**config.mk**
```make
export PLATFORM = ihp-sg13g2
export DESIGN_NAME = crypt_seq_ctrl_flat
export DESIGN_NICKNAME = d
export VERILOG_FILES = /design/src/rtl/crypt_pkg.sv /design/src/rtl/crypt_seq_ctrl_if.sv /design/src/rtl/lfsr8.sv /design/src/rtl/crypt_seq_ctrl.sv /design/src/flat_wrapper.sv
export SDC_FILE = /design/constraint.sdc
export NUM_CORES = 1
export LEC_CHECK = 0
export BUFFER_PORTS_ARGS = -buffer_cell sg13g2_buf_1
export CAP_MARGIN = 20
export CORE_MARGIN = 22
export CORE_UTILIZATION = 40
export CTS_CLUSTER_SIZE = 6
export DETAILED_ROUTE_END_ITERATION = 10
export PLACE_DENSITY = 0.64
export SYNTH_ARGS = -nofsm -noshare
export SYNTH_HDL_FRONTEND = slang
export SYNTH_HIERARCHICAL = 1
export SYNTH_SLANG_ARGS = --single-unit
```
**constraint.sdc**
```tcl
create_clock -name clk -period 2.1 [get_ports clk]
set_input_delay 0.21 -clock clk [delete_from_list [all_inputs] [get_ports clk]]
set_output_delay 0.21 -clock clk [all_outputs]
set_load 0.005 [all_outputs]
```
**src/rtl/crypt_pkg.sv**
```systemverilog
// Shared types, constants and helpers for the program-1 encryption sequencer.
package crypt_pkg;

  // Memory map of the job
  localparam logic [7:0] PRE_ADDR  = 8'd41;
  localparam logic [7:0] TAP_ADDR  = 8'd42;
  localparam logic [7:0] SEED_ADDR = 8'd43;
  localparam logic [7:0] OUT_BASE  = 8'd64;
  localparam logic [7:0] OUT_LEN   = 8'd64;
  localparam logic [8:0] MSG_LEN   = 9'd41;
  localparam logic [7:0] PAD_CHAR  = 8'h20;

  typedef enum logic [2:0] {
    ST_P0   = 3'd0,
    ST_P1   = 3'd1,
    ST_P2   = 3'd2,
    ST_P3   = 3'd3,
    ST_B_RD = 3'd4,
    ST_B_WR = 3'd5,
    ST_DONE = 3'd6
  } state_t;

  // Fibonacci step: shift left, feed back the parity of the tapped bits.
  function automatic logic [7:0] lfsr_next(input logic [7:0] state, input logic [7:0] tap);
    return {state[6:0], ^(state & tap)};
  endfunction

  // Stream position is padding when it precedes the preamble end or lies past
  // the message; the subtraction is done in 9 bits so large pre never wraps.
  function automatic logic is_pad(input logic [7:0] idx, input logic [7:0] pre);
    logic [8:0] off;
    off = {1'b0, idx} - {1'b0, pre};
    return (idx < pre) || (off >= MSG_LEN);
  endfunction

endpackage

```
**src/rtl/crypt_seq_ctrl_if.sv**
```systemverilog
// Data-memory port shared between the sequencer (master) and the memory (slave).
interface crypt_seq_ctrl_if;
  logic [7:0] mem_addr;
  logic       mem_rd_en;
  logic [7:0] mem_rdata;
  logic       mem_wr_en;
  logic [7:0] mem_wdata;

  modport master (
    output mem_addr, mem_rd_en, mem_wr_en, mem_wdata,
    input  mem_rdata
  );

  modport slave (
    input  mem_addr, mem_rd_en, mem_wr_en, mem_wdata,
    output mem_rdata
  );
endinterface

```
**src/rtl/lfsr8.sv**
```systemverilog
// 8-bit Fibonacci LFSR with seed load and step enable.
module lfsr8
  import crypt_pkg::*;
(
  input  logic       clk,
  input  logic       rst,
  input  logic       i_load,
  input  logic [7:0] i_seed,
  input  logic       i_step,
  input  logic [7:0] i_tap,
  output logic [7:0] o_q
);

  logic [7:0] r_q;

  // State register: clear on reset, load has priority over stepping.
  always_ff @(posedge clk) begin
    if (rst) begin
      r_q <= 8'h00;
    end else if (i_load) begin
      r_q <= i_seed;
    end else if (i_step) begin
      r_q <= lfsr_next(r_q, i_tap);
    end else begin
      r_q <= r_q;
    end
  end

  assign o_q = r_q;

endmodule

```
**src/rtl/crypt_seq_ctrl.sv**
```systemverilog
// Program-1 encryption sequencer: fetches parameters, streams the padded
// message through the LFSR keystream and writes 64 ciphertext bytes.
module crypt_seq_ctrl
  import crypt_pkg::*;
(
  input  logic              clk,
  input  logic              init,
  crypt_seq_ctrl_if.master  mem,
  output logic              done
);

  state_t     r_state;
  logic [7:0] r_pre;
  logic [7:0] r_tap;
  logic [7:0] r_idx;
  logic       r_done;

  logic [7:0] w_lfsr;
  logic       w_pad;
  logic       w_rd;
  logic       w_wr;
  logic [7:0] w_addr;
  logic [7:0] w_wdata;

  assign w_pad = is_pad(r_idx, r_pre);

  // Keystream generator: seeded in P3, advanced once per written byte.
  lfsr8 u_lfsr (
    .clk    (clk),
    .rst    (init),
    .i_load (r_state == ST_P3),
    .i_seed (mem.mem_rdata),
    .i_step (r_state == ST_B_WR),
    .i_tap  (r_tap),
    .o_q    (w_lfsr)
  );

  // Sequencer FSM: parameter fetch, then alternating read/write per byte.
  always_ff @(posedge clk) begin
    if (init) begin
      r_state <= ST_P0;
      r_pre   <= 8'h00;
      r_tap   <= 8'h00;
      r_idx   <= 8'h00;
      r_done  <= 1'b0;
    end else begin
      case (r_state)
        ST_P0: r_state <= ST_P1;
        ST_P1: begin
          r_pre   <= mem.mem_rdata;
          r_state <= ST_P2;
        end
        ST_P2: begin
          r_tap   <= mem.mem_rdata;
          r_state <= ST_P3;
        end
        ST_P3: begin
          r_idx   <= 8'h00;
          r_state <= ST_B_RD;
        end
        ST_B_RD: r_state <= ST_B_WR;
        ST_B_WR: begin
          r_idx <= r_idx + 8'd1;
          if (r_idx == (OUT_LEN - 8'd1)) begin
            r_state <= ST_DONE;
            r_done  <= 1'b1;
          end else begin
            r_state <= ST_B_RD;
          end
        end
        ST_DONE: r_done <= 1'b1;
        default: begin
          r_state <= ST_P0;
          r_done  <= 1'b0;
        end
      endcase
    end
  end

  // Memory port decode from the current state and stream index.
  always_comb begin
    w_rd    = 1'b0;
    w_wr    = 1'b0;
    w_addr  = 8'h00;
    w_wdata = 8'h00;
    case (r_state)
      ST_P0: begin
        w_rd   = 1'b1;
        w_addr = PRE_ADDR;
      end
      ST_P1: begin
        w_rd   = 1'b1;
        w_addr = TAP_ADDR;
      end
      ST_P2: begin
        w_rd   = 1'b1;
        w_addr = SEED_ADDR;
      end
      ST_B_RD: begin
        w_rd   = ~w_pad;
        w_addr = r_idx - r_pre;
      end
      ST_B_WR: begin
        w_wr    = 1'b1;
        w_addr  = OUT_BASE + r_idx;
        w_wdata = (w_pad ? PAD_CHAR : mem.mem_rdata) ^ w_lfsr;
      end
      default: begin
        w_rd = 1'b0;
      end
    endcase
  end

  // No memory traffic at all while init is held, even mid-job.
  assign mem.mem_rd_en = w_rd & ~init;
  assign mem.mem_wr_en = w_wr & ~init;
  assign mem.mem_addr  = init ? 8'h00 : w_addr;
  assign mem.mem_wdata = init ? 8'h00 : w_wdata;
  assign done          = r_done;

endmodule

```
**src/flat_wrapper.sv**
```systemverilog
// flat-port wrapper written by rule: the top's interface ports become plain ports
module crypt_seq_ctrl_flat import crypt_pkg::*;
  (clk, init, done, mem_mem_addr, mem_mem_rd_en, mem_mem_wr_en, mem_mem_wdata, mem_mem_rdata);
  crypt_seq_ctrl_if mem_i ();
  input  logic clk;
  input  logic init;
  output logic done;
  output wire logic [$bits(mem_i.mem_addr)-1:0] mem_mem_addr;
  output wire logic [$bits(mem_i.mem_rd_en)-1:0] mem_mem_rd_en;
  output wire logic [$bits(mem_i.mem_wr_en)-1:0] mem_mem_wr_en;
  output wire logic [$bits(mem_i.mem_wdata)-1:0] mem_mem_wdata;
  input wire logic [$bits(mem_i.mem_rdata)-1:0] mem_mem_rdata;
  assign mem_mem_addr = mem_i.mem_addr;
  assign mem_mem_rd_en = mem_i.mem_rd_en;
  assign mem_mem_wr_en = mem_i.mem_wr_en;
  assign mem_mem_wdata = mem_i.mem_wdata;
  assign mem_i.mem_rdata = mem_mem_rdata;
  crypt_seq_ctrl u_core (.clk(clk), .init(init), .mem(mem_i), .done(done));
endmodule
```
Yosys cells after proc, flatten, opt, wreduce, memory -nomap -nowiden
Index checks and enable logic that the tools add are counted.
Widths: inputs -> output; s select.

operators by class
  multiplexer cells = 14
  bitwise operators = 7
  order comparisons = 2
  add/subtract/negate cells = 4
  reductions and logical operators = 7
  equality and inequality tests = 8

operators with widths
  cell                 number
  $mux 8               6
  $pmux 8 s5           1
  $pmux 3 s7           1
  $pmux 8 s2           1
  $eq 3x3->1 const B   3
  $ge 9x6->1 const B   1
  $sub 8x8->9          1
  $add 7x8->8 const A  1
  $add 8x1->8 const B  1
  $and 8x8->8          1
  $eq 8x6->1 const B   1
  $lt 8x8->1           1
  $reduce_xor 8->1     1
  $sub 8x8->8          1
  $xor 8x8->8          1
  $eq 3x2->1 const B   2
  $reduce_or 5->1      1
  $eq 3x1->1 const B   1
  $logic_not 3->1      1
  $not 1->1            3
  $pmux 1 s3           1
  $reduce_or 3->1      1
  $and 1x1->1          2
  $mux 1               2
  other kinds (6)      6

storage, ports and cells
  bits of input ports = 10
  register bits = 36
  output and inout bits = 19

Depth between registers and ports, before layout
Gate-level depths: netlist (run 1).

  depth after elaboration = 7
  mapped depth = 9
  mapped depth without buffers = 8

Cells and area by module
Netlist (run 1), hierarchy kept.

modules (own cells, without submodules)
  module          area each (µm²)  cells each  times used  seq. area each (µm²)
  crypt_seq_ctrl  3924.3           303         1           1371.7
  lfsr8           959.8            70          1           391.9

Worst setup path before layout (run 1)
No wires, ideal clock.

  path kind = register -> output
  start point = register u_core.r_idx[0]
  end point = output port mem_mem_wdata[5]
  cell stages (with the launch flop) = 10
  data arrival time = 1.536 ns
  path slack = 0.354 ns
  data required time = 1.890 ns
  path buffers = 1
  cell sequence = dfrbpq_1 > buf_8 > nor2b_2 > a221oi_1 > o21ai_1 > mux2_1 > a21oi_1 > nor4_2 > nand3b_1 > mux2_1

on the way
  longest elaborated chain between the ends = 7
  elaborated cells on any way between the ends = 8
  classes of those cells = 1 x add/sub; 2 x order compare; 3 x mux; 1 x bitwise; 1 x reduce/logical

ends and longest elaborated chain
  item                    RTL line               text
  from (decl)             crypt_seq_ctrl.sv:15   logic [7:0] r_idx;
  from (signal assigned)  crypt_seq_ctrl.sv:63   r_idx <= r_idx + 8'd1;
  $sub 8x8->9             crypt_pkg.sv:32        off = {1'b0, idx} - {1'b0, pre};
  $ge 9x6->1              crypt_pkg.sv:33        return (idx < pre) || (off >= MSG_LEN);
  $logic_or 1x1->1 *      crypt_pkg.sv:33
  $mux 8 *                crypt_seq_ctrl.sv:106  w_wdata = (w_pad ? PAD_CHAR : mem.mem_rdata) ^ w_lfsr;
  $xor 8x8->8 *           crypt_seq_ctrl.sv:106
  $mux 8 *                crypt_seq_ctrl.sv:86   case (r_state)
  $mux 8 *                crypt_seq_ctrl.sv:118  assign mem.mem_wdata = init ? 8'h00 : w_wdata;
  to (decl)               flat_wrapper.sv:11     output wire logic [$bits(mem_i.mem_wdata)-1:0] mem_mem_wdata;

Mark *: on every way between the ends. The rest lies on a longest branch, timed or not.

Worst setup path in the final report (run 1)
  start point = register u_core.r_idx[1]
  end point = output port mem_mem_wdata[5]

Same word-level chain as after synthesis.

==> results of run 1 <==
[cell type report]
type	instances	area share, %
multi-input combinational	303	50.4
sequential	36	30.9
timing repair buffer	73	10.1
tie	36	4.57
clock buffer	9	2.28
inverter	14	1.33
clock inverter	4	0.381
[logic make-up after synthesis]
family / share of synthesized area (%)
compound gates: 15.7
xor+xnor: 5.94
mux: 3.71
flops: 36.1
other cells: 0.297
buf+inv: 4.76
simple gates: 33.4
[flip-flops by register name, indices dropped and copies added (netlist names)]
name,count
u_core/r_state,3
u_core/u_lfsr/o_q,8
u_core/r_idx,8
u_core/r_tap,8
u_core/done,1
u_core/r_pre,8
[metrics by stage]
stage	worst slack [ps]	power [mW]	TNS [ps]
floorplan	354	1.16	0
global placement	88.9	1.23	0
detailed placement	21.7	1.24	0
CTS	3.19	1.59	0
global route	-164	1.67	-1220
finish	8.87	1.59	0
[per-layer routing]
metal / up-vias / GRT usage (%) / routed length (um)
Metal1: 1435 / - / -
Metal2: 1205 / 15.2 / 5500
Metal3: 75 / 9.27 / 4440
Metal4: 2 / 0 / 297
Metal5: - / 0 / 5
[worst max-delay path by stage]
stage / start / slack, ps / endpoint
final: u_core/r_idx[1] / 9 / mem_mem_wdata[5]
after global routing: u_core/r_idx[1] / -160 / mem_mem_wdata[5]
after floorplan: u_core/r_idx[0] / 350 / mem_mem_wdata[5]
after global placement: u_core/r_pre[1] / 90 / mem_mem_wdata[6]
after detailed placement: u_core/r_pre[1] / 20 / mem_mem_wdata[5]
after CTS: u_core/r_pre[0] / 3 / mem_mem_wdata[5]
[cells in the final DEF, fill, tap and decap left out, types with 2 or more instances in the layout]
cell and count:
a21o_1 2, a21oi_1 55, a221oi_1 3, a22oi_1 6
and2_1 13, and3_1 2, buf_1 58, buf_2 13
buf_4 10, dfrbpq_1 33, dfrbpq_2 3, inv_1 18
mux2_1 10, nand2_1 59, nand2_2 5, nand2b_1 18
nand3_1 9, nand3b_1 6, nand4_1 2, nor2_1 47
nor2b_1 8, nor2b_2 2, nor3_1 10, o21ai_1 14
or2_1 4, or3_1 3, tiehi 36, xnor2_1 15
xor2_1 5
[power by group through the flow]
stage / Sequential [mW] / Clock, mW / Combinational, mW
floorplan: 0.981 / 0 / 0.183
global placement: 0.987 / 0 / 0.243
detailed placement: 0.988 / 0 / 0.248
CTS: 0.977 / 0.339 / 0.274
global route: 0.978 / 0.373 / 0.319
finish: 0.977 / 0.328 / 0.290
[repair_timing]
action / in CTS / in global routing
pin swaps: 8 / 10
setup endpoints to repair: 8 / 9
setup buffers: 15 / 9
hold buffers: 0 / 0
gates resized for setup: 5 / 16
[tightest hold or removal path, stage by stage]
cell     delay, ps
buf_1           80
nand2_1         40
a21oi_1         50
==> qor.yml, run 1 <==
fin_util_pct: 47.3
status: "finished, final reports clean"
relSlewSlack_pct: 83.4
num_vias: 2717
max_freq_mhz: 478
grt_pass1_vias: 2663
cts_tree: "done"
ys_warn_count: 5
gp_congestion: 0.505
hold_viol: 0
fin_crit_ps: 2090
switchingPower_mw: 0.341
num_rows: 29
drive_above_1_share_pct: 8.00
yosysMostFrequentCell: "nand2_1"
hpwl_mm: 7.75
yosys_register_bits: 36
clock-sinks: 36
io_pins: 29
fp.dieH_um: 155
critPathTopFamily: "simple AND/OR/NAND/NOR gates"
clockRootBuffer: "buf_4"
worst_pin_slew_ps: 417
slowest_delay_ps: 210
switching_share_pct: 21.4
seq_area_mm2: 0.00177
postSynthCellCount: 373
grt-ovfl-total: 0
synth_flop_cell: "dfrbpq_1"
worstHoldPathCells: 3
synth_area_leaders: "dfrbpq_1, a21oi_1, nand2_1"
avgRoutedWirePerCell_um: 21.6
postRouteAntennaNets: 0
cp_max_fo: 8
clkPwrFrac_pct: 20.6
powerDensity_mw_per_mm2: 279
finalInstanceArea_mm2: 0.00572
r2r-end: "u_core/u_lfsr/o_q[5]"
die_x_um: 155
drv_fanout: 0
diodes: 0
fin_cells: 475
core_area_mm2: 0.0121
final_nets: 483
cp_data_arrival_time_ps: 1880
setup_violations: 0
slew_viol_final: 0
grt_max_degree: 9
yosysTopAreaCell: "dfrbpq_1"
route.detailed.drc: 0
grt_use_total_pct: 5.93
rsz0062_at_grt: "yes"
clk_path_buf_depth: 2
worst_hold_slack_ps: 187
pwr-share-comb_pct: 18.2
clkLatencyLatePin_ps: 230
r2r_start: "u_core/r_state[0]"
h-tree-depth: 3
p_leak_nw: 410
nFillCells: 780
cp-end-kind: "primary output"
dpl-instance-area_mm2: 0.00535
n_tap_cell: 0
hold-path-endpoint: "u_core/r_pre[5]"
skew_ps: 5.97
yosys.cell_types.count: 32
path_cells: "buf_1 -> nand2b_1 -> a221oi_1 -> nor3_1 -> or3_1 -> and4_1 -> nor4_2 -> buf_8 -> nand3b_1 -> mux2_1 -> buf_2"
hold_class: "input pin to flop"
cts_made_buffers: 9
vias_per_cell: 5.72
cp-start-kind: "flop"
areaGrowthSynthToFinish_pct: 17.1
antenna_found_initial: 0
reg2reg_setup_slack_ps: 460
finalCritPeriodShare_pct: 99.6
yosysTopAreaCellShare_pct: 36.1
cpMaxStageDelayCell: "dfrbpq_2"
numPortBuffers: 28
min_from: "mem_mem_rdata[5]"
seq_area_frac_synth_pct: 36.1
max_cap_viol_count: 0
path_class: "flop to primary output"
critical_path_required_ps: 1890
start_util_pct: 40.4
wirelength_mm: 10.2
grt_pass1_wl_mm: 16.1
cts.clk_slew.worst_paths_ps: 40
dieArea_mm2: 0.0239
avgSynthCellArea_um2: 13.1
dr.first_iter.drc_count: 171
drtPass1Iterations: 4
r2r_cells: 9
netlist_area_mm2: 0.00488
multi_input_area_mm2: 0.00288
pwr-share-seq_pct: 61.3
intPower_mw: 1.25
worstPathBufferInverterCount: 3
vdd_drop_max_mv: 7.09
path_depth: 11
dp.cells: 441
yosys-top-cells-count: "nand2_1, a21oi_1, nor2_1"
No activity file was read; power rests on OpenSTA's default activity.
==> run 2: changes to the inputs <==
--- a/config.mk
+++ b/config.mk
@@ -7,3 +7,2 @@
 export LEC_CHECK = 0
-export BUFFER_PORTS_ARGS = -buffer_cell sg13g2_buf_1
 export CAP_MARGIN = 20
@@ -13,3 +12,4 @@
 export DETAILED_ROUTE_END_ITERATION = 10
-export PLACE_DENSITY = 0.64
+export DONT_BUFFER_PORTS = 1
+export PLACE_DENSITY = 0.61
 export SYNTH_ARGS = -nofsm -noshare
--- a/constraint.sdc
+++ b/constraint.sdc
@@ -3,2 +3,2 @@
 set_output_delay 0.21 -clock clk [all_outputs]
-set_load 0.005 [all_outputs]
+set_load 0.01 [all_outputs]
==> run 2 against run 1 <==
Worst hold slack worse by 160 ps. Sequential share of layout area is 1.9 points higher. Design area is 5.9% lower. First-iteration DRC count is 34% lower. Global-route usage is 0.22 points lower. Final cell count is 9.3% lower. Clock power is 3% higher. Maximum frequency is 1.3% higher. Via count is 5.8% lower. Critical endpoint is now mem_mem_wdata[1].
==> qor.yml, run 2 (synthesis gave the netlist of run 1 again) <==
status: "finished, final reports clean"
core_area_mm2: 0.0121
drive_above_1_share_pct: 6.03
relSlewSlack_pct: 81.4
slew_viol_final: 0
postRouteAntennaNets: 0
r2r_cells: 9
avgRoutedWirePerCell_um: 23.0
cts_tree: "done"
fp.dieH_um: 155
grt-ovfl-total: 0
slowest_delay_ps: 210
setup_violations: 0
r2r-end: "u_core/u_lfsr/o_q[2]"
drv_fanout: 0
worst_pin_slew_ps: 466
num_rows: 29
final_cell_mix: "nand2_1, a21oi_1, nor2_1"
drtPass1Iterations: 4
antenna_found_initial: 0
start_util_pct: 40.4
max_cap_viol_count: 0
clock-sinks: 36
cp-start-kind: "flop"
postCtsHoldBufs: 0
clkLatencyLatePin_ps: 230
final_common_cell: "nand2_1"
cpMaxStageDelayCell: "mux2_1"
grt_max_degree: 42
cp-end-kind: "primary output"
p_leak_nw: 431
powerDensity_mw_per_mm2: 293
grt_use_total_pct: 5.71
min_from: "init"
path_class: "flop to primary output"
hold-path-endpoint: "u_core/r_tap[5]"
hold_class: "input pin to flop"
die_x_um: 155
rsz0062_at_grt: "yes"
clockRootBuffer: "buf_4"
fin_crit_ps: 2060
worstHoldPathCells: 1
n_tap_cell: 0
diodes: 0
dr.first_iter.drc_count: 113
crit_top_cell: "mux2_1"
vdd_drop_max_mv: 3.77
cts_made_buffers: 9
reg2reg_setup_slack_ps: 500
fin_cells: 431
final_nets: 439
grt_pass1_vias: 2439
path_cells: "nor2b_2 -> a221oi_1 -> buf_2 -> o21ai_1 -> mux2_1 -> and3_1 -> nor4_2 -> buf_8 -> nand3_1 -> mux2_1"
cp_max_fo: 8
hpwl_mm: 7.43
cts.clk_slew.worst_paths_ps: 40
setup-tns-final_ps: 0
critical_path_required_ps: 1890
finalCritPeriodShare_pct: 98.3
wirelength_mm: 9.89
num_vias: 2560
cp_data_arrival_time_ps: 1850
grt_pass1_wl_mm: 15.3
r2r_start: "u_core/r_state[0]"
dp.cells: 407
h-tree-depth: 3
route.detailed.drc: 0
areaGrowthSynthToFinish_pct: 10.2
max_freq_mhz: 485
vias_per_cell: 5.94
hold_viol: 0
numPortBuffers: 0
io_pins: 29
skew_ps: 5.16
dieArea_mm2: 0.0239
clk_path_buf_depth: 2
gp_congestion: 0.485
-- run 2: cell count changes in the layout (fill, tap and decap cells not counted), sizes merged --
cell  change
buf      -44
-- run 2: timing repair --
item | in CTS | in global routing
resized for setup | 2 | 6
setup buffers | 3 | 8
setup endpoints to repair | 9 | 8
pin swaps | 2 | 11
-- run 2: metrics by stage --
step | area, um2 | power (mW) | hold WS (ps) | util, % | setup slack [ps]
after floorplan | 5130 | 1.17 | 278 | - | 339
after global placement | 5110 | 1.22 | 283 | 42.2 | 146
after detailed placement | 5110 | 1.22 | 285 | 42.2 | 69.4
after CTS | 5290 | 1.57 | 32.6 | 43.7 | 8.92
after global routing | 5380 | 1.64 | 14.8 | 44.5 | -110
final | 5380 | 1.58 | 31.9 | 44.5 | 36.1
-- run 2: worst max path at each step --
| stage | from | endpoint | slack (ps) | cells after the start |
|---|---|---|---|---|
| 6_report | u_core/r_pre[0] | mem_mem_wdata[1] | 40 | 10 |
| 5_1_grt | u_core/r_pre[1] | mem_mem_wdata[7] | -110 | 11 |
| 4_1_cts | u_core/r_pre[1] | mem_mem_wdata[1] | 9 | 10 |
| 3_5_place_dp | u_core/r_idx[2] | mem_mem_wdata[1] | 70 | 9 |
| 3_3_place_gp | u_core/r_idx[2] | mem_mem_wdata[5] | 150 | 9 |
| 2_1_floorplan | u_core/r_idx[0] | mem_mem_wdata[5] | 340 | 9 |
-- run 2: area by class of cell --
class | instances | area (um2)
Sequential cell | 36 | 1770
Tie cell | 36 | 261
Inverter | 14 | 76.2
Clock inverter | 4 | 21.8
Timing Repair Buffer | 29 | 247
Multi-Input combinational cell | 303 | 2880
Fill cell | 785 | 6720
Clock buffer | 9 | 131
-- run 2: worst max-delay path: cells and delay by family (launching register included) --
family          cells  cell delay (ps)
compound gates      2              240
simple gates        4              550
flops               1              190
buf+inv             2              250
mux                 2              390
-- run 2: power by group --
part / switching, mW / internal [mW]
registers: 0.0174 / 0.959
clock network: 0.175 / 0.163
logic: 0.146 / 0.119
total: 0.338 / 1.24
-- run 2: routing by layer --
metal | vias to the layer above | global-route usage, % | routed length (um)
Metal5 | - | 0 | 36
Metal4 | 6 | 0 | 169
Metal3 | 56 | 9.18 | 4410
Metal2 | 1144 | 14.3 | 5280
Metal1 | 1354 | - | -
==> run 3: changes to the inputs <==
--- a/constraint.sdc
+++ b/constraint.sdc
@@ -3,2 +3,2 @@
 set_output_delay 0.21 -clock clk [all_outputs]
-set_load 0.01 [all_outputs]
+set_load 0.1 [all_outputs]
==> run 3 against run 2 <==
The run now ends with negative setup slack unresolved. Critical path type unchanged. Worst setup slack worse by 120 ps. Via count is 4.5% higher. Sequential share of layout area is 2.1 points lower. Highest routed layer is now Metal4. Wire length is 3.6% higher. Clock power is 1% higher. Largest cell class unchanged.
==> qor.yml, run 3 (synthesis gave the netlist of run 1 again) <==
wirelength_mm: 10.3
avgRoutedWirePerCell_um: 22.5
postCtsHoldBufs: 0
h-tree-depth: 3
critical_path_required_ps: 1890
num_rows: 29
clk_path_buf_depth: 2
worst_pin_slew_ps: 463
fin_crit_ps: 2180
relSlewSlack_pct: 81.6
fin_ws_ps: -80.7
clock-sinks: 36
clkLatencyLatePin_ps: 230
failed_checks: "negative setup slack"
path_class: "flop to primary output"
p_leak_nw: 414
diodes: 0
grt-ovfl-total: 0
max_cap_viol_count: 0
dp.cells: 426
dieArea_mm2: 0.0239
drv_fanout: 0
hpwl_mm: 7.69
vdd_drop_max_mv: 3.16
finalInstanceArea_mm2: 0.00574
cp-end-kind: "primary output"
start_util_pct: 40.4
rsz0062_at_grt: "yes"
grt_pass1_vias: 2542
postRouteAntennaNets: 0
slew_viol_final: 0
finalCritPeriodShare_pct: 104
cts_made_buffers: 9
cp_max_fo: 8
io_pins: 29
vias_per_cell: 5.88
route.detailed.drc: 0
status: "complete, but fails checks"
hold_class: "input pin to flop"
grt_max_degree: 42
skew_ps: 9.12
grt_use_total_pct: 5.89
powerDensity_mw_per_mm2: 283
numPortBuffers: 0
cts_tree: "done"
final_common_cell: "nand2_1"
grt_pass1_wl_mm: 16.0
drive_above_1_share_pct: 9.67
cts.clk_slew.worst_paths_ps: 50
areaGrowthSynthToFinish_pct: 17.5
core_area_mm2: 0.0121
gp_congestion: 0.493
max_freq_mhz: 459
setup_violations: 8
fin_cells: 455
clockRootBuffer: "buf_4"
final_cell_mix: "nand2_1, a21oi_1, nor2_1"
hold_viol: 0
n_tap_cell: 0
cp-start-kind: "flop"
place_ws_ps: -83.4
fp.dieH_um: 155
drtPass1Iterations: 4
dr.first_iter.drc_count: 149
num_vias: 2674
worst_hold_slack_ps: 27.2
dpl-instance-area_mm2: 0.00541
antenna_found_initial: 0
final_nets: 463
die_x_um: 155
cp_data_arrival_time_ps: 1970
==> run 3: cell type report <==
cell class	instances	area, um2
multi-input combinational	303	2890
clock inverter	4	21.8
timing repair buffer	53	586
clock buffer	9	131
inverter	14	76.2
fill	772	6360
sequential	36	1770
tie	36	261
==> run 3: worst max-delay path, stage by stage (launching register included) <==
cell	delay, ps
dfrbpq_2	200
nand2b_1	100
a221oi_1	150
buf_2	130
buf_1	80
nor3_2	40
or3_1	160
and4_1	100
nor4_2	230
buf_8	150
nand3_1	90
mux2_1	180
buf_8	120
==> run 3: worst paths after layout <==
kind	from	end	slack [ps]	depth (start not counted)
worst max-delay path	u_core/r_pre[1]	mem_mem_wdata[1]	-80	12
worst min-delay path	init	u_core/r_pre[4]	30	1
worst max register to register	u_core/r_state[0]	u_core/r_idx[7]	470	7
worst min register to register	u_core/r_tap[5]	u_core/r_tap[5]	290	2
==> run 3: metal layers <==
layer | wire length (um) | vias to the layer above | part of all wire [%] | track usage [%]
Metal4 | 348 | 0 | 3.4 | 0
Metal1 | - | 1405 | - | -
Metal3 | 4460 | 76 | 44 | 9.37
Metal2 | 5440 | 1193 | 53 | 14.9
Metal5 | 0 | - | 0 | 0
==> run 3: metrics by stage <==
| step | TNS, ps | utilization (%) | power [mW] |
|---|---|---|---|
| floorplan | 0 | - | 1.20 |
| finish | -468 | 47.4 | 1.63 |
| detailed placement | -430 | 44.7 | 1.26 |
| CTS | -339 | 47.0 | 1.62 |
| global route | -1650 | 47.4 | 1.69 |
| global placement | 0 | 44.7 | 1.26 |
==> run 3: power by group <==
| group | total (mW) | switching, mW | internal (mW) |
|---|---|---|---|
| Sequential | 0.976 | 0.0175 | 0.959 |
| Clock | 0.342 | 0.178 | 0.163 |
| Combinational | 0.309 | 0.182 | 0.127 |
==> run 3: what timing repair did <==
action | in CTS | in global routing
pin swaps | 10 | 10
setup buffers | 13 | 3
setup endpoints to repair | 9 | 11
gates resized for setup | 6 | 5
